The PDK used here is ASAP7 with modified .lib files: the timing, capacitance and power values were changed, while the .lef, .gds and wire RC files are unchanged. All results below are for the modified .lib, and differ from what the original PDK gives.

`src/rtl/bp_update_scheduler.sv`:
```
// rtl/bp_update_scheduler.sv - in-order branch-update queue feeding the predictor table write port
// Optional idle bypass (1-cycle latency) is enabled by defining BP_UPD_BYPASS_EN.
module bp_update_scheduler #(
  parameter int WIDTH    = 32,
  parameter int DEPTH    = 4,
  parameter int IDX_BITS = 8
) (
  input  logic                  clk,
  input  logic                  rst,
  input  logic                  upd0_valid,
  input  logic [WIDTH-1:0]      upd0_pc,
  input  logic                  upd0_taken,
  output logic                  upd0_ready,
  input  logic                  upd1_valid,
  input  logic [WIDTH-1:0]      upd1_pc,
  input  logic                  upd1_taken,
  output logic                  upd1_ready,
  input  logic                  clear_req,
  input  logic                  tbl_busy,
  output logic                  tbl_wr_en,
  output logic [IDX_BITS-1:0]   tbl_wr_idx,
  output logic                  tbl_wr_taken,
  output logic                  tbl_wr_clr,
  output logic                  clear_done,
  output logic [$clog2(DEPTH):0] q_count
);
  localparam int PW = $clog2(DEPTH);
  localparam int CW = PW + 1;
  localparam int EW = IDX_BITS + 1;

  typedef enum logic [1:0] {S_IDLE, S_ACTIVE, S_CLEAR} state_t;

  state_t              r_state, w_state_next;
  logic [EW-1:0]       r_q_data [DEPTH];
  logic [PW-1:0]       r_wr_ptr, r_rd_ptr;
  logic [CW-1:0]       r_count, w_count_next, w_free;
  logic [IDX_BITS-1:0] r_sweep_idx;
  logic                r_sweep_fin;
  logic                w_acc0, w_acc1, w_byp, w_push0, w_push1;
  logic                w_pop, w_sweep_wr, w_sweep_end;
  logic [EW-1:0]       w_lane0, w_lane1, w_first, w_byp_data;
  logic                w_unused_pc_hi;

  assign w_unused_pc_hi = ^{upd0_pc[WIDTH-1:IDX_BITS], upd1_pc[WIDTH-1:IDX_BITS]};
  assign w_lane0 = {upd0_pc[IDX_BITS-1:0], upd0_taken};
  assign w_lane1 = {upd1_pc[IDX_BITS-1:0], upd1_taken};

  // Ready uses the registered occupancy, so a same-cycle pop never frees a slot early.
  assign w_free     = CW'(DEPTH) - r_count;
  assign upd0_ready = (w_free >= CW'(1));
  assign upd1_ready = (w_free >= CW'(2)) || ((w_free == CW'(1)) && !upd0_valid);
  assign w_acc0     = upd0_valid && upd0_ready;
  assign w_acc1     = upd1_valid && upd1_ready;

`ifdef BP_UPD_BYPASS_EN
  assign w_byp = (r_state == S_IDLE) && (r_count == '0) && !tbl_busy && !clear_req
                 && (w_acc0 || w_acc1);
`else
  assign w_byp = 1'b0;
`endif

  assign w_byp_data   = w_acc0 ? w_lane0 : w_lane1;
  assign w_push0      = w_acc0 && !w_byp;
  assign w_push1      = w_acc1 && !(w_byp && !w_acc0);
  assign w_first      = w_push0 ? w_lane0 : w_lane1;
  assign w_count_next = r_count + CW'(w_push0) + CW'(w_push1) - CW'(w_pop);
  assign q_count      = r_count;

  always_ff @(posedge clk or negedge rst) begin
    if (!rst) r_state <= S_IDLE;
    else      r_state <= w_state_next;
  end

  always_comb begin
    w_state_next = r_state;
    case (r_state)
      S_IDLE: begin
        if (clear_req)              w_state_next = S_CLEAR;
        else if (w_push0 || w_push1) w_state_next = S_ACTIVE;
      end
      S_ACTIVE: begin
        if (clear_req)                 w_state_next = S_CLEAR;
        else if (w_count_next == '0)   w_state_next = S_IDLE;
      end
      S_CLEAR: begin
        if (w_sweep_end) w_state_next = (w_count_next != '0) ? S_ACTIVE : S_IDLE;
      end
      default: w_state_next = S_IDLE;
    endcase
  end

  // Sweep finishes with one extra cycle in CLEAR that raises clear_done.
  always_comb begin
    w_pop       = 1'b0;
    w_sweep_wr  = 1'b0;
    w_sweep_end = 1'b0;
    case (r_state)
      S_ACTIVE: w_pop = !tbl_busy && !clear_req && (r_count != '0);
      S_CLEAR: begin
        w_sweep_wr  = !r_sweep_fin && !tbl_busy;
        w_sweep_end = r_sweep_fin;
      end
      default: ;
    endcase
  end

  always_ff @(posedge clk) begin
    if (w_push0 || w_push1) r_q_data[r_wr_ptr] <= w_first;
    if (w_push0 && w_push1) r_q_data[r_wr_ptr + PW'(1)] <= w_lane1;
  end

  always_ff @(posedge clk or negedge rst) begin
    if (!rst) begin
      r_wr_ptr    <= '0;
      r_rd_ptr    <= '0;
      r_count     <= '0;
      r_sweep_idx <= '0;
      r_sweep_fin <= 1'b0;
    end else begin
      r_wr_ptr <= r_wr_ptr + PW'(w_push0) + PW'(w_push1);
      if (w_pop) r_rd_ptr <= r_rd_ptr + PW'(1);
      r_count <= w_count_next;
      if (w_sweep_wr) begin
        r_sweep_idx <= r_sweep_idx + IDX_BITS'(1);
        if (r_sweep_idx == '1) r_sweep_fin <= 1'b1;
      end
      if (w_sweep_end) r_sweep_fin <= 1'b0;
    end
  end

  always_ff @(posedge clk or negedge rst) begin
    if (!rst) begin
      tbl_wr_en    <= 1'b0;
      tbl_wr_idx   <= '0;
      tbl_wr_taken <= 1'b0;
      tbl_wr_clr   <= 1'b0;
      clear_done   <= 1'b0;
    end else begin
      clear_done <= w_sweep_end;
      if (w_byp) begin
        tbl_wr_en                  <= 1'b1;
        {tbl_wr_idx, tbl_wr_taken} <= w_byp_data;
        tbl_wr_clr                 <= 1'b0;
      end else if (w_pop) begin
        tbl_wr_en                  <= 1'b1;
        {tbl_wr_idx, tbl_wr_taken} <= r_q_data[r_rd_ptr];
        tbl_wr_clr                 <= 1'b0;
      end else if (w_sweep_wr) begin
        tbl_wr_en    <= 1'b1;
        tbl_wr_idx   <= r_sweep_idx;
        tbl_wr_taken <= 1'b0;
        tbl_wr_clr   <= 1'b1;
      end else begin
        tbl_wr_en    <= 1'b0;
        tbl_wr_idx   <= '0;
        tbl_wr_taken <= 1'b0;
        tbl_wr_clr   <= 1'b0;
      end
    end
  end
endmodule

```
`config.mk`:
```
export PLATFORM = asap7
export DESIGN_NAME = bp_update_scheduler
export DESIGN_NICKNAME = d
export VERILOG_FILES = /design/src/rtl/bp_update_scheduler.sv
export SDC_FILE = /design/constraint.sdc
export NUM_CORES = 1
export LEC_CHECK = 0
export BUFFER_PORTS_ARGS = -buffer_cell BUFx4_ASAP7_75t_R
export CAP_MARGIN = 20
export CORE_UTILIZATION = 50
export CORNER = WC
export DETAILED_ROUTE_END_ITERATION = 8
export PLACE_DENSITY = 0.74
export SYNTH_ARGS = -nofsm -noshare
export SYNTH_HDL_FRONTEND = slang
export SYNTH_SLANG_ARGS = --single-unit
export TNS_END_PERCENT = 20
export WC_NLDM_LIB_FILES = /design/modified/asap7sc7p5t_AO_RVT_SS_nldm_211120.lib /design/modified/asap7sc7p5t_INVBUF_RVT_SS_nldm_220122.lib /design/modified/asap7sc7p5t_OA_RVT_SS_nldm_211120.lib /design/modified/asap7sc7p5t_SIMPLE_RVT_SS_nldm_211120.lib /design/modified/asap7sc7p5t_SEQ_RVT_SS_nldm_220123.lib
```
`constraint.sdc`:
```
# times in ps, capacitances in fF
create_clock -name clk -period 680 [get_ports clk]
set_input_delay 102 -clock clk [delete_from_list [all_inputs] [get_ports clk]]
set_output_delay 102 -clock clk [all_outputs]
set_load 1 [all_outputs]
```
`asap7_excerpts/config.mk`:
```
# Excerpt of asap7/config.mk
# The design's config.mk overrides what is set with ?=.
export DONT_USE_CELLS          = *x1p*_ASAP7* *xp*_ASAP7*
export DONT_USE_CELLS          += SDF* ICG*
export MIN_ROUTING_LAYER       ?= M2
export MIN_CLK_ROUTING_LAYER   ?= M4
export MAX_ROUTING_LAYER       ?= M7
```
`asap7_excerpts/tech.lef`:
```
# Excerpt of asap7/lef/asap7_tech_1x_201209.lef
LAYER M1
  TYPE ROUTING ;
  DIRECTION VERTICAL ;
  PITCH 0.036 ;
  WIDTH 0.018 ;
END M1
LAYER M2
  TYPE ROUTING ;
  DIRECTION HORIZONTAL ;
  WIDTH 0.018 ;
  PITCH 0.045 0.036 ;
END M2
LAYER M3
  TYPE ROUTING ;
  DIRECTION VERTICAL ;
  PITCH 0.036 ;
  WIDTH 0.018 ;
END M3
LAYER M4
  TYPE ROUTING ;
  DIRECTION HORIZONTAL ;
  PITCH 0.048 ;
  WIDTH 0.024 ;
END M4
LAYER M5
  TYPE ROUTING ;
  DIRECTION VERTICAL ;
  PITCH 0.048 ;
  WIDTH 0.024 ;
END M5
LAYER M6
  TYPE ROUTING ;
  DIRECTION HORIZONTAL ;
  PITCH 0.064 ;
  WIDTH 0.032 ;
END M6
LAYER M7
  TYPE ROUTING ;
  DIRECTION VERTICAL ;
  PITCH 0.064 ;
  WIDTH 0.032 ;
  TYPE ROUTING ;
  DIRECTION VERTICAL ;
END M7
# Excerpt of asap7/lef/asap7sc7p5t_28_R_1x_220121a.lef
SITE asap7sc7p5t
  CLASS CORE ;
  SIZE 0.054 BY 0.270 ;
END asap7sc7p5t
```
`asap7_excerpts/setRC.tcl`:
```
# Excerpt of asap7/setRC.tcl
# kohm/um and fF/um, for estimates until the routed wires are extracted.
set_layer_rc -layer M2 -resistance 4.62311E-02 -capacitance 1.84542E-01
set_layer_rc -layer M3 -resistance 3.63251E-02 -capacitance 1.53955E-01
set_layer_rc -layer M4 -resistance 2.03083E-02 -capacitance 1.89434E-01
set_layer_rc -layer M5 -resistance 1.93005E-02 -capacitance 1.71593E-01
set_layer_rc -layer M6 -resistance 1.18619E-02 -capacitance 1.76146E-01
set_layer_rc -layer M7 -resistance 1.25311E-02 -capacitance 1.47030E-01
set_wire_rc -signal -resistance 3.23151E-02 -capacitance 1.73323E-01
set_wire_rc -clock -resistance 5.13971E-02 -capacitance 1.44549E-01
```
`asap7_excerpts/modified/cells.lib`:
```
/* modified .lib (not the original values) */
/* Excerpt of the modified library that the flow read. It holds, for a selection of cell families,
   the type with the most instances after synthesis of the first run. It also covers part of the
   worst setup path after synthesis of the first run. Some of that path's arcs have their delay
   table, with only the index points near the path's slews and loads. Where several tables fit an
   arc's edges, the slowest sets its delay; tables that set no delay on this path are left out. The
   other tables are samples, cut to their first index points. Units and nominal conditions, the same
   in each file, are given once. Everything else is left out. */
/* /design/modified/asap7sc7p5t_AO_RVT_SS_nldm_211120.lib (modified) */
library (asap7sc7p5t_AO_RVT_SS_nldm_211120) {
  delay_model : table_lookup;
  capacitive_load_unit (1,ff);
  leakage_power_unit : "1pW";
  time_unit : "1ps";
  voltage_unit : "1V";
  nom_voltage : 0.63;
  lu_table_template (delay_template_7x7_x1) {
    variable_1 : input_net_transition;
    variable_2 : total_output_net_capacitance;
  }
  cell (AO21x1_ASAP7_75t_R) {
    area : 0.08748;
    pin (Y) {
      direction : output;
      function : "(A1 * A2) + (B)";
      timing () {
        related_pin : "A2";
        timing_sense : positive_unate;
        timing_type : combinational;
        cell_fall (delay_template_7x7_x1) {
          index_1 ("5, 10, 20");
          index_2 ("0.72, 1.44");
          values ( \
            "21.2229, 24.6059", \
            "22.0619, 25.4553", \
            "24.199, 27.5845" \
          );
        }
      }
    }
    pin (A1) {
      direction : input;
      capacitance : 0.45791;
    }
    pin (A2) {
      direction : input;
      capacitance : 0.470144;
    }
    pin (B) {
      direction : input;
      capacitance : 0.470935;
    }
  }
  cell (AOI21x1_ASAP7_75t_R) {
    area : 0.11664;
    leakage_power () {
      value : 832.034;
    }
    pin (Y) {
      direction : output;
      function : "(!A1 * !B) + (!A2 * !B)";
    }
    pin (A1) {
      direction : input;
      capacitance : 0.916211;
    }
    pin (A2) {
      direction : input;
      capacitance : 0.787963;
    }
    pin (B) {
      direction : input;
      capacitance : 0.949051;
    }
  }
}
/* /design/modified/asap7sc7p5t_INVBUF_RVT_SS_nldm_220122.lib (modified) */
library (asap7sc7p5t_INVBUF_RVT_SS_nldm_211120) {
  lu_table_template (delay_template_7x7_x1) {
    variable_1 : input_net_transition;
    variable_2 : total_output_net_capacitance;
  }
  power_lut_template (power_template_7x7_x1) {
    variable_1 : input_transition_time;
    variable_2 : total_output_net_capacitance;
  }
  cell (BUFx2_ASAP7_75t_R) {
    area : 0.0729;
    leakage_power () {
      value : 1301.27;
    }
    pin (Y) {
      direction : output;
      function : "A";
      timing () {
        related_pin : "A";
        timing_sense : positive_unate;
        timing_type : combinational;
        cell_fall (delay_template_7x7_x1) {
          index_1 ("10, 20");
          index_2 ("1.44, 2.88");
          values ( \
            "24.9409, 28.8782", \
            "28.0146, 31.9659" \
          );
        }
      }
      internal_power () {
        related_pin : "A";
        rise_power (power_template_7x7_x1) {
          index_1 ("5, 10, 20");
          index_2 ("1.44, 2.88, 5.76");
          values ( \
            "0.143781, 0.15033, 0.155455", \
            "0.141793, 0.148122, 0.153302", \
            "0.13742, 0.142783, 0.148252" \
          );
        }
      }
    }
    pin (A) {
      direction : input;
      capacitance : 0.450785;
    }
  }
  cell (INVx1_ASAP7_75t_R) {
    area : 0.04374;
    leakage_power () {
      value : 367.722;
    }
    pin (Y) {
      direction : output;
      function : "!A";
      timing () {
        related_pin : "A";
        timing_sense : negative_unate;
        timing_type : combinational;
        cell_fall (delay_template_7x7_x1) {
          index_1 ("40, 80");
          index_2 ("1.44, 2.88, 5.76");
          values ( \
            "18.5915, 25.2201, 36.2393", \
            "25.4814, 34.782, 48.4618" \
          );
        }
      }
    }
    pin (A) {
      direction : input;
      capacitance : 0.555615;
    }
  }
}
/* /design/modified/asap7sc7p5t_OA_RVT_SS_nldm_211120.lib (modified) */
library (asap7sc7p5t_OA_RVT_SS_nldm_211120) {
  lu_table_template (delay_template_7x7_x1) {
    variable_1 : input_net_transition;
    variable_2 : total_output_net_capacitance;
  }
  cell (OA21x2_ASAP7_75t_R) {
    area : 0.10206;
    leakage_power () {
      value : 1347.67;
    }
    pin (Y) {
      direction : output;
      function : "(A1 * B) + (A2 * B)";
      timing () {
        related_pin : "A2";
        timing_sense : positive_unate;
        timing_type : combinational;
        cell_fall (delay_template_7x7_x1) {
          index_1 ("20, 40, 80, 160");
          index_2 ("1.44, 2.88");
          values ( \
            "29.7829, 33.7043", \
            "34.3724, 38.2741", \
            "42.0538, 46.1021", \
            "52.1931, 56.4909" \
          );
        }
      }
    }
    pin (A1) {
      direction : input;
      capacitance : 0.646386;
    }
    pin (A2) {
      direction : input;
      capacitance : 0.684084;
    }
    pin (B) {
      direction : input;
      capacitance : 0.669826;
    }
  }
}
/* /design/modified/asap7sc7p5t_SIMPLE_RVT_SS_nldm_211120.lib (modified) */
library (asap7sc7p5t_SIMPLE_RVT_SS_nldm_211120) {
  lu_table_template (delay_template_7x7_x1) {
    variable_1 : input_net_transition;
    variable_2 : total_output_net_capacitance;
  }
  power_lut_template (power_template_7x7_x1) {
    variable_1 : input_transition_time;
    variable_2 : total_output_net_capacitance;
  }
  cell (AND2x2_ASAP7_75t_R) {
    area : 0.08748;
    leakage_power () {
      value : 1716.43;
    }
    pin (Y) {
      direction : output;
      function : "(A * B)";
      timing () {
        related_pin : "A";
        timing_sense : positive_unate;
        timing_type : combinational;
        cell_rise (delay_template_7x7_x1) {
          index_1 ("5, 10, 20");
          index_2 ("1.44, 2.88, 5.76");
          values ( \
            "21.8153, 26.1895, 33.8939", \
            "22.9147, 27.2867, 34.9964", \
            "24.9342, 29.2926, 37" \
          );
        }
      }
    }
    pin (A) {
      direction : input;
      capacitance : 0.572795;
    }
    pin (B) {
      direction : input;
      capacitance : 0.627697;
    }
  }
  cell (FAx1_ASAP7_75t_R) {
    area : 0.20412;
    leakage_power () {
      value : 1149.63;
    }
    pin (CON) {
      direction : output;
      function : "(!A * !B) + (!A * !CI) + (!B * !CI)";
      timing () {
        related_pin : "B";
        timing_sense : negative_unate;
        timing_type : combinational;
        when : "(!A * CI)";
        cell_rise (delay_template_7x7_x1) {
          index_1 ("10, 20, 40, 80");
          index_2 ("0.72, 1.44, 2.88");
          values ( \
            "25.1215, 32.4237, 46.7325", \
            "27.1587, 34.5287, 49.1125", \
            "31.777, 39.1426, 53.5225", \
            "40.4093, 48.8386, 63.1864" \
          );
        }
      }
    }
    pin (SN) {
      direction : output;
      function : "(A * B * !CI) + (A * !B * CI) + (!A * B * CI) + (!A * !B * !CI)";
    }
    pin (A) {
      direction : input;
      capacitance : 1.74868;
    }
    pin (B) {
      direction : input;
      capacitance : 1.91336;
    }
    pin (CI) {
      direction : input;
      capacitance : 1.45194;
    }
  }
  cell (NAND2x1_ASAP7_75t_R) {
    area : 0.08748;
    leakage_power () {
      value : 458.955;
    }
    pin (Y) {
      direction : output;
      function : "(!A) + (!B)";
      timing () {
        related_pin : "B";
        timing_sense : negative_unate;
        timing_type : combinational;
        cell_rise (delay_template_7x7_x1) {
          index_1 ("10, 20");
          index_2 ("1.44, 2.88, 5.76");
          values ( \
            "18.535, 27.7956, 46.0054", \
            "21.8733, 31.2296, 49.5463" \
          );
        }
      }
      internal_power () {
        related_pin : "B";
        rise_power (power_template_7x7_x1) {
          index_1 ("5, 10");
          index_2 ("0.72, 1.44");
          values ( \
            "0.174962, 0.180435", \
            "0.167777, 0.174629" \
          );
        }
      }
    }
    pin (A) {
      direction : input;
      capacitance : 0.887903;
    }
    pin (B) {
      direction : input;
      capacitance : 0.887466;
    }
  }
  cell (NOR2x1_ASAP7_75t_R) {
    area : 0.08748;
    leakage_power () {
      value : 608.639;
    }
    pin (Y) {
      direction : output;
      function : "(!A * !B)";
      timing () {
        related_pin : "A";
        timing_sense : negative_unate;
        timing_type : combinational;
        cell_rise (delay_template_7x7_x1) {
          index_1 ("5, 10, 20");
          index_2 ("0.72, 1.44, 2.88");
          values ( \
            "8.78516, 11.7147, 17.5099", \
            "9.81338, 12.7647, 18.5837", \
            "11.5934, 14.5667, 20.4211" \
          );
        }
      }
    }
    pin (A) {
      direction : input;
      capacitance : 1.01542;
    }
    pin (B) {
      direction : input;
      capacitance : 1.03211;
    }
  }
  cell (OR3x1_ASAP7_75t_R) {
    area : 0.08748;
    leakage_power () {
      value : 1057.53;
    }
    pin (Y) {
      direction : output;
      function : "(A) + (B) + (C)";
      timing () {
        related_pin : "C";
        timing_sense : positive_unate;
        timing_type : combinational;
        cell_fall (delay_template_7x7_x1) {
          index_1 ("10, 20, 40, 80, 160");
          index_2 ("0.72, 1.44, 2.88, 5.76");
          values ( \
            "36.7551, 41.3445, 48.8548, 61.7103", \
            "38.4205, 43.003, 50.4965, 63.3456", \
            "41.468, 46.045, 53.513, 66.3937", \
            "46.3651, 51.1211, 58.7708, 71.7758", \
            "53.0831, 58.1657, 66.2065, 79.5581" \
          );
        }
      }
    }
    pin (A) {
      direction : input;
      capacitance : 0.724916;
    }
    pin (B) {
      direction : input;
      capacitance : 0.674392;
    }
    pin (C) {
      direction : input;
      capacitance : 0.67508;
    }
  }
  cell (TIEHIx1_ASAP7_75t_R) {
    area : 0.04374;
    leakage_power () {
      value : 0.451408;
    }
    pin (H) {
      direction : output;
      function : "1";
    }
  }
  cell (XNOR2x2_ASAP7_75t_R) {
    area : 0.16038;
    pin (Y) {
      direction : output;
      function : "(A * B) + (!A * !B)";
      timing () {
        related_pin : "B";
        timing_sense : positive_unate;
        timing_type : combinational;
        when : "A";
        cell_fall (delay_template_7x7_x1) {
          index_1 ("10, 20, 40");
          index_2 ("1.44, 2.88, 5.76");
          values ( \
            "34.1127, 38.7236, 46.2081", \
            "36.033, 40.6549, 48.1152", \
            "39.8674, 44.4735, 51.9028" \
          );
        }
      }
    }
    pin (A) {
      direction : input;
      capacitance : 1.07361;
    }
    pin (B) {
      direction : input;
      capacitance : 1.02196;
    }
  }
  cell (XOR2x2_ASAP7_75t_R) {
    area : 0.16038;
    leakage_power () {
      value : 2369.9;
    }
    pin (Y) {
      direction : output;
      function : "(A * !B) + (!A * B)";
    }
    pin (A) {
      direction : input;
      capacitance : 1.00823;
    }
    pin (B) {
      direction : input;
      capacitance : 1.07238;
    }
  }
}
/* /design/modified/asap7sc7p5t_SEQ_RVT_SS_nldm_220123.lib (modified) */
library (asap7sc7p5t_SEQ_RVT_SS_nldm_220123) {
  lu_table_template (delay_template_7x7) {
    variable_1 : input_net_transition;
    variable_2 : total_output_net_capacitance;
  }
  power_lut_template (passive_power_template_7x1) {
    variable_1 : input_transition_time;
  }
  cell (DFFASRHQNx1_ASAP7_75t_R) {
    area : 0.37908;
    pin (QN) {
      direction : output;
      function : "IQN";
      timing () {
        related_pin : "CLK";
        timing_sense : non_unate;
        timing_type : rising_edge;
        cell_fall (delay_template_7x7) {
          index_1 ("5, 10, 20");
          index_2 ("2.88, 5.76, 11.52");
          values ( \
            "115.322, 138.133, 174.392", \
            "117.383, 140.177, 176.477", \
            "121.471, 144.276, 180.553" \
          );
        }
      }
    }
    pin (CLK) {
      direction : input;
      capacitance : 0.538138;
    }
    pin (D) {
      direction : input;
      capacitance : 0.654486;
    }
    pin (RESETN) {
      direction : input;
      capacitance : 0.872991;
    }
    pin (SETN) {
      direction : input;
      capacitance : 1.27275;
    }
    ff (IQN,IQNN) {
      clear : "!SETN";
      clocked_on : "CLK";
      next_state : "!D";
      preset : "!RESETN";
    }
  }
  cell (DFFHQNx1_ASAP7_75t_R) {
    area : 0.2916;
    leakage_power () {
      value : 2424.14;
    }
    pin (QN) {
      direction : output;
      function : "IQN";
    }
    pin (CLK) {
      direction : input;
      capacitance : 0.553831;
      internal_power () {
        when : "(!D * !QN)";
        fall_power (passive_power_template_7x1) {
          index_1 ("5, 10");
          values ( \
            "0.406172, 0.404279" \
          );
        }
      }
    }
    pin (D) {
      direction : input;
      capacitance : 0.65066;
    }
    ff (IQN,IQNN) {
      clocked_on : "CLK";
      next_state : "!D";
    }
  }
}
```
The following results are with the modified .lib, not the original.
# Use of the excerpt's cells after synthesis of the first run
# cell count total_area_um2
set synth_cells_by_type {}
lappend synth_cells_by_type {INVx1 57 2.493}
lappend synth_cells_by_type {BUFx2 38 2.770}
lappend synth_cells_by_type {DFFHQNx1 36 10.498}
lappend synth_cells_by_type {NAND2x1 33 2.887}
lappend synth_cells_by_type {AND2x2 31 2.712}
lappend synth_cells_by_type {DFFASRHQNx1 30 11.372}
lappend synth_cells_by_type {AOI21x1 20 2.333}
lappend synth_cells_by_type {AO21x1 16 1.400}
lappend synth_cells_by_type {OA21x2 11 1.123}
lappend synth_cells_by_type {XOR2x2 7 1.123}
lappend synth_cells_by_type {XNOR2x2 5 0.802}
lappend synth_cells_by_type {OR3x1 4 0.350}
lappend synth_cells_by_type {FAx1 3 0.612}
lappend synth_cells_by_type {NOR2x1 1 0.087}
lappend synth_cells_by_type {TIEHIx1 1 0.044}
lappend synth_cells_by_type {{types not in the excerpt (14)} 79 10.177}
lappend synth_cells_by_type {{all cells} 372 50.782}

# Cell delays on the worst setup path before layout of the first run
# No wires, ideal clock.
dict set report synth_path_start {
  path_kind {flip-flop to flip-flop}
  launch_clock_arrival_ps 0.0
}
# cell pins edges input_slew_ps load_fF cell_delay_ps t_out_ps
set synth_arcs {}
lappend synth_arcs {DFFASRHQNx1 {CLK to QN} {rise to fall} 0.0 4.52 126.3 126.3}
lappend synth_arcs {OR3x1 {C to Y} {fall to fall} 83.8 4.68 67.3 193.6}
lappend synth_arcs {OA21x2 {A2 to Y} {fall to fall} 48.0 1.89 37.1 230.7}
lappend synth_arcs {NAND2x1 {B to Y} {fall to rise} 15.3 2.47 26.9 257.6}
lappend synth_arcs {INVx1 {A to Y} {rise to fall} 46.4 1.91 22.0 279.6}
lappend synth_arcs {FAx1 {B to CON} {fall to rise} 23.6 0.56 26.3 305.9}
lappend synth_arcs {INVx1 {A to Y} {rise to fall} 40.1 1.91 20.8 326.7}
lappend synth_arcs {FAx1 {B to CON} {fall to rise} 22.3 1.07 31.3 358.0}
lappend synth_arcs {XNOR2x2 {A to Y} {rise to fall} 56.9 0.92 53.0 411.0}
lappend synth_arcs {XNOR2x2 {B to Y} {fall to fall} 14.8 1.32 34.6 445.7}
lappend synth_arcs {OR3x1 {C to Y} {fall to fall} 15.8 0.84 38.5 484.2}
lappend synth_arcs {AO21x1 {A2 to Y} {fall to fall} 16.7 0.38 21.9 506.0}
lappend synth_arcs {AO32x1 {A3 to Y} {fall to fall} 9.0 0.45 32.3 538.4}
lappend synth_arcs {BUFx2 {A to Y} {fall to fall} 11.9 0.65 23.3 561.7}
dict set report synth_path_end {
  arrival_ps 561.7
  required_time_ps 668.0
  slack_ps 106.2
}

The following results are with the modified .lib, not the original.
==> impl_metrics.xml, run 1 <==
<?xml version="1.0" encoding="UTF-8"?>
<metrics>
  <group name="outcome">
    <metric name="run_status" unit="">finished clean</metric>
  </group>
  <group name="timing">
    <metric name="max_clock_freq" unit="GHz">1.72</metric>
    <metric name="maxSlewHeadroom" unit="">0.233</metric>
    <metric name="clock-skew-final" unit="ps">8.83</metric>
    <metric name="min_period_over_period" unit="">0.857</metric>
    <metric name="setup_viol_count_final" unit="">0</metric>
    <metric name="worst_slew_pin_slew" unit="ps">245</metric>
    <metric name="grt_setup_unrepaired" unit="">no</metric>
    <metric name="timing_max_transition_violations_final" unit="">0</metric>
    <metric name="final.setup.tns" unit="ps">0</metric>
    <metric name="finalHoldViolations" unit="">0</metric>
    <metric name="finalWorstSetupSlack" unit="ps">97.0</metric>
    <metric name="layout_min_cycle_time" unit="ps">583</metric>
  </group>
  <group name="cts">
    <metric name="cts_setup_buffers" unit="">0</metric>
    <metric name="ctsRootBufferMaster" unit="">BUFx2_ASAP7_75t_R</metric>
    <metric name="cts_tree" unit="">built</metric>
    <metric name="cts-htree-levels" unit="">3</metric>
    <metric name="ctsLongestPathBuffers" unit="">2</metric>
    <metric name="cts_made_buffers" unit="">9</metric>
    <metric name="cts-hold-fix-buffers" unit="">0</metric>
    <metric name="cts.clk_slew.worst_paths" unit="ps">52</metric>
    <metric name="post_cts_gate_resize_count" unit="">0</metric>
    <metric name="clock-sinks" unit="">66</metric>
    <metric name="worst_skew_pair.late_latency" unit="ps">80</metric>
  </group>
  <group name="critical_path">
    <metric name="critPathArrivalTime" unit="ps">665</metric>
    <metric name="critPathKind" unit="">flip-flop to flip-flop</metric>
    <metric name="timing.critical_path.from_type" unit="">flip-flop</metric>
    <metric name="critical_path.endpoint_type" unit="">flip-flop</metric>
    <metric name="crit_fanout" unit="">8</metric>
    <metric name="reg2regPathDepth" unit="">12</metric>
    <metric name="worst-r2r-setup-slack" unit="ps">97</metric>
    <metric name="worst-endpoint-required" unit="ps">762</metric>
    <metric name="critical_path.reg2reg.startpoint" unit="">q_count[1]</metric>
    <metric name="r2r-end" unit="">r_state[0]</metric>
  </group>
  <group name="pwr">
    <metric name="vdd_drop_max" unit="V">0.00229</metric>
    <metric name="p_per_area" unit="nW/um^2">8420</metric>
    <metric name="finalPower" unit="mW">0.481</metric>
    <metric name="leakagePower" unit="nW">381</metric>
  </group>
  <group name="synthesis">
    <metric name="synth.area.top_cells" unit="">DFFASRHQNx1_ASAP7_75t_R, DFFHQNx1_ASAP7_75t_R, NAND2x1_ASAP7_75t_R</metric>
    <metric name="synth_top_cells_by_count" unit="">INVx1_ASAP7_75t_R, BUFx2_ASAP7_75t_R, DFFHQNx1_ASAP7_75t_R, NAND2x1_ASAP7_75t_R, AND2x2_ASAP7_75t_R</metric>
    <metric name="yosysWarningCount" unit="">1</metric>
    <metric name="yosysMostFrequentCell" unit="">INVx1_ASAP7_75t_R</metric>
    <metric name="synth_area_leader_cell" unit="">DFFASRHQNx1_ASAP7_75t_R</metric>
    <metric name="synth_top_flop_cell" unit="">DFFHQNx1_ASAP7_75t_R</metric>
    <metric name="ffs_w_async_s_r_synth" unit="">0.455</metric>
    <metric name="netlist.area_leader.share" unit="">0.224</metric>
    <metric name="syn_avg_cell_area" unit="um^2">0.137</metric>
    <metric name="synth.lib_cells_used.distinct" unit="">29</metric>
    <metric name="synth_sequential_area_ratio" unit="">0.431</metric>
    <metric name="netlist_instances" unit="">372</metric>
    <metric name="synth.ff_latch_count" unit="">66</metric>
    <metric name="synth.cell_area" unit="um^2">50.8</metric>
  </group>
  <group name="global_routing">
    <metric name="grt_overflow" unit="">0</metric>
    <metric name="grt_usage" unit="">0.0758</metric>
    <metric name="number_of_global_route_vias_before_repair" unit="">3058</metric>
    <metric name="grt_first_pass_wirelength" unit="um">1430</metric>
    <metric name="maximum_number_of_pins_on_one_net_before_global_route_repair" unit="">31</metric>
  </group>
  <group name="layout">
    <metric name="multi_input_area" unit="um^2">23.6</metric>
    <metric name="register_area" unit="um^2">21.9</metric>
    <metric name="area_delta_synth_final" unit="%">12.6</metric>
    <metric name="final_layout_size_suffix_gt1_frac" unit="">0.302</metric>
    <metric name="post-route-cell-area" unit="um^2">57.2</metric>
    <metric name="fill_cells" unit="">526</metric>
    <metric name="insertedDiodeCount" unit="">0</metric>
    <metric name="final_cells" unit="">498</metric>
    <metric name="final_net_count" unit="">494</metric>
  </group>
  <group name="place">
    <metric name="gp_congestion" unit="">0.534</metric>
    <metric name="detailedPlace.worstSlack" unit="ps">97.3</metric>
    <metric name="placedInstanceArea" unit="um^2">56.0</metric>
    <metric name="port_buffers" unit="">40</metric>
    <metric name="placed_cells_incl_taps" unit="">482</metric>
    <metric name="dpl.hpwl" unit="um">635</metric>
  </group>
  <group name="route">
    <metric name="avgRoutedWirePerCell" unit="um">1.78</metric>
    <metric name="num_vias" unit="">3254</metric>
    <metric name="vias_per_cell" unit="">6.53</metric>
    <metric name="m3RoutedLength" unit="um">449</metric>
    <metric name="route.antenna.remaining_nets" unit="">0</metric>
    <metric name="dr_drc_count" unit="">0</metric>
    <metric name="route.final.wire_length" unit="um">885</metric>
    <metric name="first_iter_violations" unit="">78</metric>
    <metric name="drt_pass1_iterations" unit="">4</metric>
    <metric name="length_of_routed_wiring_on_m2" unit="um">343</metric>
    <metric name="wl_m4" unit="um">64</metric>
    <metric name="topRoutingLayerUsed" unit="">M5</metric>
  </group>
  <group name="floorplanning">
    <metric name="die_area" unit="um^2">146</metric>
    <metric name="dieWidth" unit="um">12.1</metric>
    <metric name="placement_rows" unit="">37</metric>
    <metric name="chipHeight" unit="um">12.1</metric>
    <metric name="core_area" unit="um^2">100</metric>
    <metric name="start_util" unit="">0.506</metric>
    <metric name="design.portCount" unit="">89</metric>
  </group>
  <group name="job">
    <metric name="number_of_max_cap_violations" unit="">0</metric>
  </group>
  <group name="min_path">
    <metric name="worstHoldPathType" unit="">primary input to async pin</metric>
  </group>
</metrics>
==> how the worst max path moves through the flow <==
stage,slack [ps],to,from
2_1_floorplan,106,r_state[0],q_count[1]
3_3_place_gp,109,r_state[0],q_count[1]
3_5_place_dp,97,r_state[0],q_count[1]
4_1_cts,97,r_state[0],q_count[1]
5_1_grt,77,r_state[0],q_count[2]
6_report,97,r_state[0],q_count[1]
==> state kept, by name, indices dropped and copies added, names as in the netlist <==
name,count
r_state,2
r_sweep_idx,8
tbl_wr_clr,1
tbl_wr_en,1
clear_done,1
q_count,3
r_rd_ptr,2
r_q_data,36
tbl_wr_idx,8
r_wr_ptr,2
r_sweep_fin,1
tbl_wr_taken,1
==> per-stage QoR <==
stage               hold WS [ps]   util
global placement            76.0  0.558
detailed placement          77.0  0.558
CTS                         18.0  0.570
global route                13.0  0.570
finish                      17.8  0.570
floorplan                   70.6      -
==> critical path: stages, from the launching register on <==
cell                     delay, ps
DFFASRHQNx1_ASAP7_75t_R        152
OR3x1_ASAP7_75t_R               73
OA21x2_ASAP7_75t_R              38
NAND2x1_ASAP7_75t_R             28
INVx1_ASAP7_75t_R               24
FAx1_ASAP7_75t_R                29
INVx1_ASAP7_75t_R               22
FAx1_ASAP7_75t_R                32
XNOR2x2_ASAP7_75t_R             54
XNOR2x2_ASAP7_75t_R             35
OR3x1_ASAP7_75t_R               41
AO21x1_ASAP7_75t_R              23
AO32x1_ASAP7_75t_R              34
==> layer usage <==
layer | track usage | vias to the layer above
M1 | - | 1294
M7 | 0 | -
M4 | 0.0184 | 34
M6 | 0 | 0
M5 | 0.0254 | 0
M2 | 0.173 | 1772
M3 | 0.155 | 154
==> area by class of cell <==
cell class / count / share of cell area
tap: 74 / 0.0377
inverter: 57 / 0.0436
tie: 30 / 0.0230
sequential: 66 / 0.383
timing repair buffer: 45 / 0.0791
multi-input combinational: 210 / 0.413
clock buffer: 10 / 0.0128
clock inverter: 6 / 0.00842
==> where the power goes <==
group | internal [mW] | switching (mW) | total, mW | leakage (nW)
combinational | 0.132 | 0.117 | 0.249 | 232
sequential | 0.143 | 0.0359 | 0.179 | 139
clock | 0.0159 | 0.0368 | 0.0528 | 10.4
total | 0.291 | 0.190 | 0.481 | 381
==> cell usage in the layout, fill, tap and decap left out <==
cell type,netlist,layout
AO21x1_ASAP7_75t_R,16,16
NAND2x1_ASAP7_75t_R,33,33
OR5x1_ASAP7_75t_R,1,1
AO221x1_ASAP7_75t_R,18,18
OR4x1_ASAP7_75t_R,3,3
AOI21x1_ASAP7_75t_R,20,20
XOR2x2_ASAP7_75t_R,7,7
OAI21x1_ASAP7_75t_R,4,4
AND3x1_ASAP7_75t_R,8,8
INVx2_ASAP7_75t_R,0,1
NOR2x1_ASAP7_75t_R,1,1
BUFx3_ASAP7_75t_R,0,5
OA211x2_ASAP7_75t_R,10,10
AND2x2_ASAP7_75t_R,31,31
BUFx4_ASAP7_75t_R,0,40
AOI22x1_ASAP7_75t_R,18,18
AND4x1_ASAP7_75t_R,2,2
AND5x1_ASAP7_75t_R,1,1
DFFASRHQNx1_ASAP7_75t_R,30,30
AO22x1_ASAP7_75t_R,1,1
INVx5_ASAP7_75t_R,0,1
OA21x2_ASAP7_75t_R,11,11
TIEHIx1_ASAP7_75t_R,1,30
BUFx2_ASAP7_75t_R,38,10
OR3x1_ASAP7_75t_R,4,4
OR2x2_ASAP7_75t_R,2,2
AO32x1_ASAP7_75t_R,2,2
INVx4_ASAP7_75t_R,0,2
XNOR2x2_ASAP7_75t_R,5,5
NAND2x2_ASAP7_75t_R,1,1
FAx1_ASAP7_75t_R,3,3
OAI22x1_ASAP7_75t_R,8,8
DFFHQNx1_ASAP7_75t_R,36,36
INVx1_ASAP7_75t_R,57,57
INVx3_ASAP7_75t_R,0,2
==> cell families (layout without fill, tap and decap cells) <==
family                   after synthesis  count (layout)  synth area share
flip-flops                            66              66             0.431
adder cells (fa/ha/maj)                3               3            0.0121
other                                  1              30          0.000861
buffers and inverters                 95             118             0.104
AO/OA/AOI/OAI                        108             108             0.261
XOR/XNOR                              12              12            0.0379
AND/OR/NAND/NOR                       87              87             0.154
(Power assumes the default switching activity.)
==> run 2, diff against run 1 <==
ABC_AREA = 1   (was unset)
HOLD_SLACK_MARGIN = 15.0   (was unset)
PLACE_DENSITY = 0.73   (was 0.74)
The following results are with the modified .lib, not the original.
==> impl_metrics.xml, run 2 <==
<?xml version="1.0" encoding="UTF-8"?>
<metrics>
  <group name="synthesis">
    <metric name="synth.area.top_cells" unit="">DFFASRHQNx1_ASAP7_75t_R, DFFHQNx1_ASAP7_75t_R, AOI21x1_ASAP7_75t_R</metric>
    <metric name="syn_avg_cell_area" unit="um^2">0.125</metric>
    <metric name="netlist.area_leader.share" unit="">0.189</metric>
    <metric name="ffs_w_async_s_r_synth" unit="">0.455</metric>
    <metric name="synth_top_cells_by_count" unit="">INVx1_ASAP7_75t_R, NOR2x1_ASAP7_75t_R, AOI21x1_ASAP7_75t_R, AO21x1_ASAP7_75t_R, DFFHQNx1_ASAP7_75t_R</metric>
    <metric name="synth.lib_cells_used.distinct" unit="">31</metric>
    <metric name="synth_top_flop_cell" unit="">DFFHQNx1_ASAP7_75t_R</metric>
    <metric name="netlist_instances" unit="">482</metric>
    <metric name="yosysMostFrequentCell" unit="">INVx1_ASAP7_75t_R</metric>
    <metric name="synth_sequential_area_ratio" unit="">0.364</metric>
    <metric name="synth.ff_latch_count" unit="">66</metric>
    <metric name="yosysWarningCount" unit="">1</metric>
    <metric name="synth.cell_area" unit="um^2">60.2</metric>
    <metric name="synth_area_leader_cell" unit="">DFFASRHQNx1_ASAP7_75t_R</metric>
  </group>
  <group name="place">
    <metric name="port_buffers" unit="">40</metric>
    <metric name="gp_congestion" unit="">0.506</metric>
    <metric name="dpl.hpwl" unit="um">774</metric>
    <metric name="placedInstanceArea" unit="um^2">66.3</metric>
    <metric name="detailedPlace.worstSlack" unit="ps">143</metric>
  </group>
  <group name="layout">
    <metric name="top_register" unit="">r_q_data</metric>
    <metric name="layout_common_cells" unit="">INVx1_ASAP7_75t_R, NOR2x1_ASAP7_75t_R, AOI21x1_ASAP7_75t_R</metric>
    <metric name="final_net_count" unit="">618</metric>
    <metric name="area_delta_synth_final" unit="%">12.6</metric>
    <metric name="fill_cells" unit="">671</metric>
    <metric name="top_regs" unit="">r_q_data: 36 flops, r_sweep_idx: 8 flops, tbl_wr_idx: 8 flops</metric>
    <metric name="final_layout_size_suffix_gt1_frac" unit="">0.201</metric>
    <metric name="layout.cells.most_common" unit="">INVx1_ASAP7_75t_R</metric>
    <metric name="insertedDiodeCount" unit="">0</metric>
    <metric name="flip_flop_count_of_the_largest_register_after_layout" unit="">36</metric>
    <metric name="post-route-cell-area" unit="um^2">67.8</metric>
    <metric name="final_util" unit="">0.575</metric>
  </group>
  <group name="critical_path">
    <metric name="worst-endpoint-required" unit="ps">725</metric>
    <metric name="worst-r2r-setup-slack" unit="ps">144</metric>
    <metric name="crit_fanout" unit="">15</metric>
    <metric name="critPathArrivalTime" unit="ps">581</metric>
    <metric name="critical_path.endpoint_type" unit="">flip-flop</metric>
    <metric name="timing.critical_path.from_type" unit="">flip-flop</metric>
    <metric name="critPathKind" unit="">flip-flop to flip-flop</metric>
  </group>
  <group name="pwr">
    <metric name="internal_power" unit="mW">0.300</metric>
    <metric name="leakagePower" unit="nW">417</metric>
    <metric name="p_per_area" unit="nW/um^2">7920</metric>
    <metric name="swShare" unit="">0.440</metric>
    <metric name="finalPower" unit="mW">0.536</metric>
    <metric name="clockPowerShare" unit="">0.114</metric>
    <metric name="net-switching-power" unit="mW">0.236</metric>
    <metric name="part_of_the_power_in_registers" unit="">0.329</metric>
    <metric name="power.share.combinational" unit="">0.557</metric>
    <metric name="vdd_drop_max" unit="V">0.00345</metric>
  </group>
  <group name="cts">
    <metric name="cts.clk_slew.worst_paths" unit="ps">32</metric>
    <metric name="ctsRootBufferMaster" unit="">BUFx4_ASAP7_75t_R</metric>
    <metric name="cts_made_buffers" unit="">9</metric>
    <metric name="cts-hold-fix-buffers" unit="">0</metric>
    <metric name="clock-sinks" unit="">66</metric>
    <metric name="worst_skew_pair.late_latency" unit="ps">75</metric>
    <metric name="cts_setup_buffers" unit="">0</metric>
    <metric name="cts_tree" unit="">built</metric>
    <metric name="post_cts_gate_resize_count" unit="">0</metric>
    <metric name="ctsLongestPathBuffers" unit="">2</metric>
    <metric name="cts-htree-levels" unit="">3</metric>
  </group>
  <group name="floorplanning">
    <metric name="design.portCount" unit="">89</metric>
    <metric name="placement_rows" unit="">40</metric>
    <metric name="die_area" unit="um^2">168</metric>
    <metric name="start_util" unit="">0.511</metric>
    <metric name="chipHeight" unit="um">13.0</metric>
    <metric name="dieWidth" unit="um">13.0</metric>
    <metric name="core_area" unit="um^2">118</metric>
  </group>
  <group name="timing">
    <metric name="worst_slew_pin_slew" unit="ps">221</metric>
    <metric name="clock-skew-final" unit="ps">4.97</metric>
    <metric name="grt_setup_unrepaired" unit="">no</metric>
    <metric name="min_period_over_period" unit="">0.789</metric>
    <metric name="setup_viol_count_final" unit="">0</metric>
    <metric name="maxSlewHeadroom" unit="">0.309</metric>
    <metric name="finalWorstSetupSlack" unit="ps">144</metric>
    <metric name="layout_min_cycle_time" unit="ps">536</metric>
    <metric name="finalHoldViolations" unit="">0</metric>
    <metric name="max_clock_freq" unit="GHz">1.86</metric>
    <metric name="final.setup.tns" unit="ps">0</metric>
    <metric name="timing_max_transition_violations_final" unit="">0</metric>
  </group>
  <group name="route">
    <metric name="vias_per_cell" unit="">6.13</metric>
    <metric name="num_vias" unit="">3848</metric>
    <metric name="route.antenna.remaining_nets" unit="">0</metric>
    <metric name="avgRoutedWirePerCell" unit="um">1.63</metric>
    <metric name="dr_drc_count" unit="">0</metric>
    <metric name="route.final.wire_length" unit="um">1030</metric>
    <metric name="drt_pass1_iterations" unit="">2</metric>
    <metric name="first_iter_violations" unit="">42</metric>
  </group>
  <group name="job">
    <metric name="number_of_max_cap_violations" unit="">0</metric>
  </group>
  <group name="global_routing">
    <metric name="grt_first_pass_wirelength" unit="um">1730</metric>
    <metric name="number_of_global_route_vias_before_repair" unit="">3659</metric>
    <metric name="grt_overflow" unit="">0</metric>
    <metric name="grt_usage" unit="">0.0810</metric>
    <metric name="maximum_number_of_pins_on_one_net_before_global_route_repair" unit="">31</metric>
  </group>
  <group name="min_path">
    <metric name="worstHoldPathType" unit="">primary input to async pin</metric>
  </group>
  <group name="outcome">
    <metric name="run_status" unit="">finished clean</metric>
  </group>
</metrics>
## run 2: final timing paths
kind                           startpoint        endpoint  depth (start not counted)
min in group clk                 tbl_busy      tbl_wr_clr                          2
min reg2reg                r_q_data[2][1]  r_q_data[2][1]                          1
max in group asynchronous             rst     r_rd_ptr[1]                          1
min                                   rst      r_state[1]                          1
max reg2reg                    q_count[1]      r_state[0]                         13
max                            q_count[1]      r_state[0]                         13
## run 2: stage by stage
stage / hold slack, ps / instances
CTS: 31.4 / 628
global route: 28.6 / 628
finish: 31.3 / 628
global placement: 79.7 / 612
floorplan: 70.6 / 511
detailed placement: 80.3 / 612
## run 2: cells by family (layout without fill, tap and decap cells)
| logic type | after synthesis | in the layout | synth area share |
|---|---|---|---|
| AOI/OAI and AO/OA | 127 | 127 | 0.232 |
| xor gates and xnor gates | 7 | 7 | 0.0187 |
| adders and majority gates | 3 | 3 | 0.0102 |
| buffers and inverters | 116 | 153 | 0.102 |
| DFF | 66 | 66 | 0.364 |
| other | 1 | 30 | 0.000727 |
| and+or+nand+nor | 162 | 162 | 0.274 |
## run 2: cell type report
| cell class | instances | area [um^2] | share of cell area |
|---|---|---|---|
| clock buffer | 9 | 0.919 | 0.0136 |
| timing repair buffer | 45 | 4.52 | 0.0667 |
| inverter | 92 | 4.14 | 0.0611 |
| sequential | 66 | 21.9 | 0.323 |
| tap | 80 | 2.33 | 0.0344 |
| multi-input combinational | 299 | 32.1 | 0.474 |
| tie | 30 | 1.31 | 0.0194 |
| clock inverter | 7 | 0.525 | 0.00775 |
## run 2: worst max-delay path: stages (launching register included)
cell and delay, ps:
DFFASRHQNx1_ASAP7_75t_R 145, INVx2_ASAP7_75t_R 35, NOR3x2_ASAP7_75t_R 54, NOR2x1_ASAP7_75t_R 23, INVx1_ASAP7_75t_R 26, XOR2x2_ASAP7_75t_R 40, FAx1_ASAP7_75t_R 24, INVx1_ASAP7_75t_R 22
FAx1_ASAP7_75t_R 53, INVx1_ASAP7_75t_R 23, NOR2x1_ASAP7_75t_R 17, AOI21x1_ASAP7_75t_R 15, NOR2x1_ASAP7_75t_R 11, AOI21x1_ASAP7_75t_R 13
## run 2: per-layer routing
metal	share of wire	routed length (um)	up-vias	GRT usage
M7	0	0	-	0
M6	0	0	0	0
M5	0.023	24	0	0.0217
M4	0.071	73	27	0.0254
M3	0.50	512	139	0.168
M2	0.40	415	2100	0.181
M1	-	-	1582	-
## run 2: power groups by stage
| stage | registers, mW | clock network (mW) | logic [mW] |
|---|---|---|---|
| after floorplan | 0.170 | 0 | 0.267 |
| after global placement | 0.179 | 0 | 0.297 |
| after detailed placement | 0.180 | 0 | 0.300 |
| after CTS | 0.177 | 0.0615 | 0.301 |
| after global routing | 0.180 | 0.0645 | 0.317 |
| final | 0.177 | 0.0609 | 0.299 |
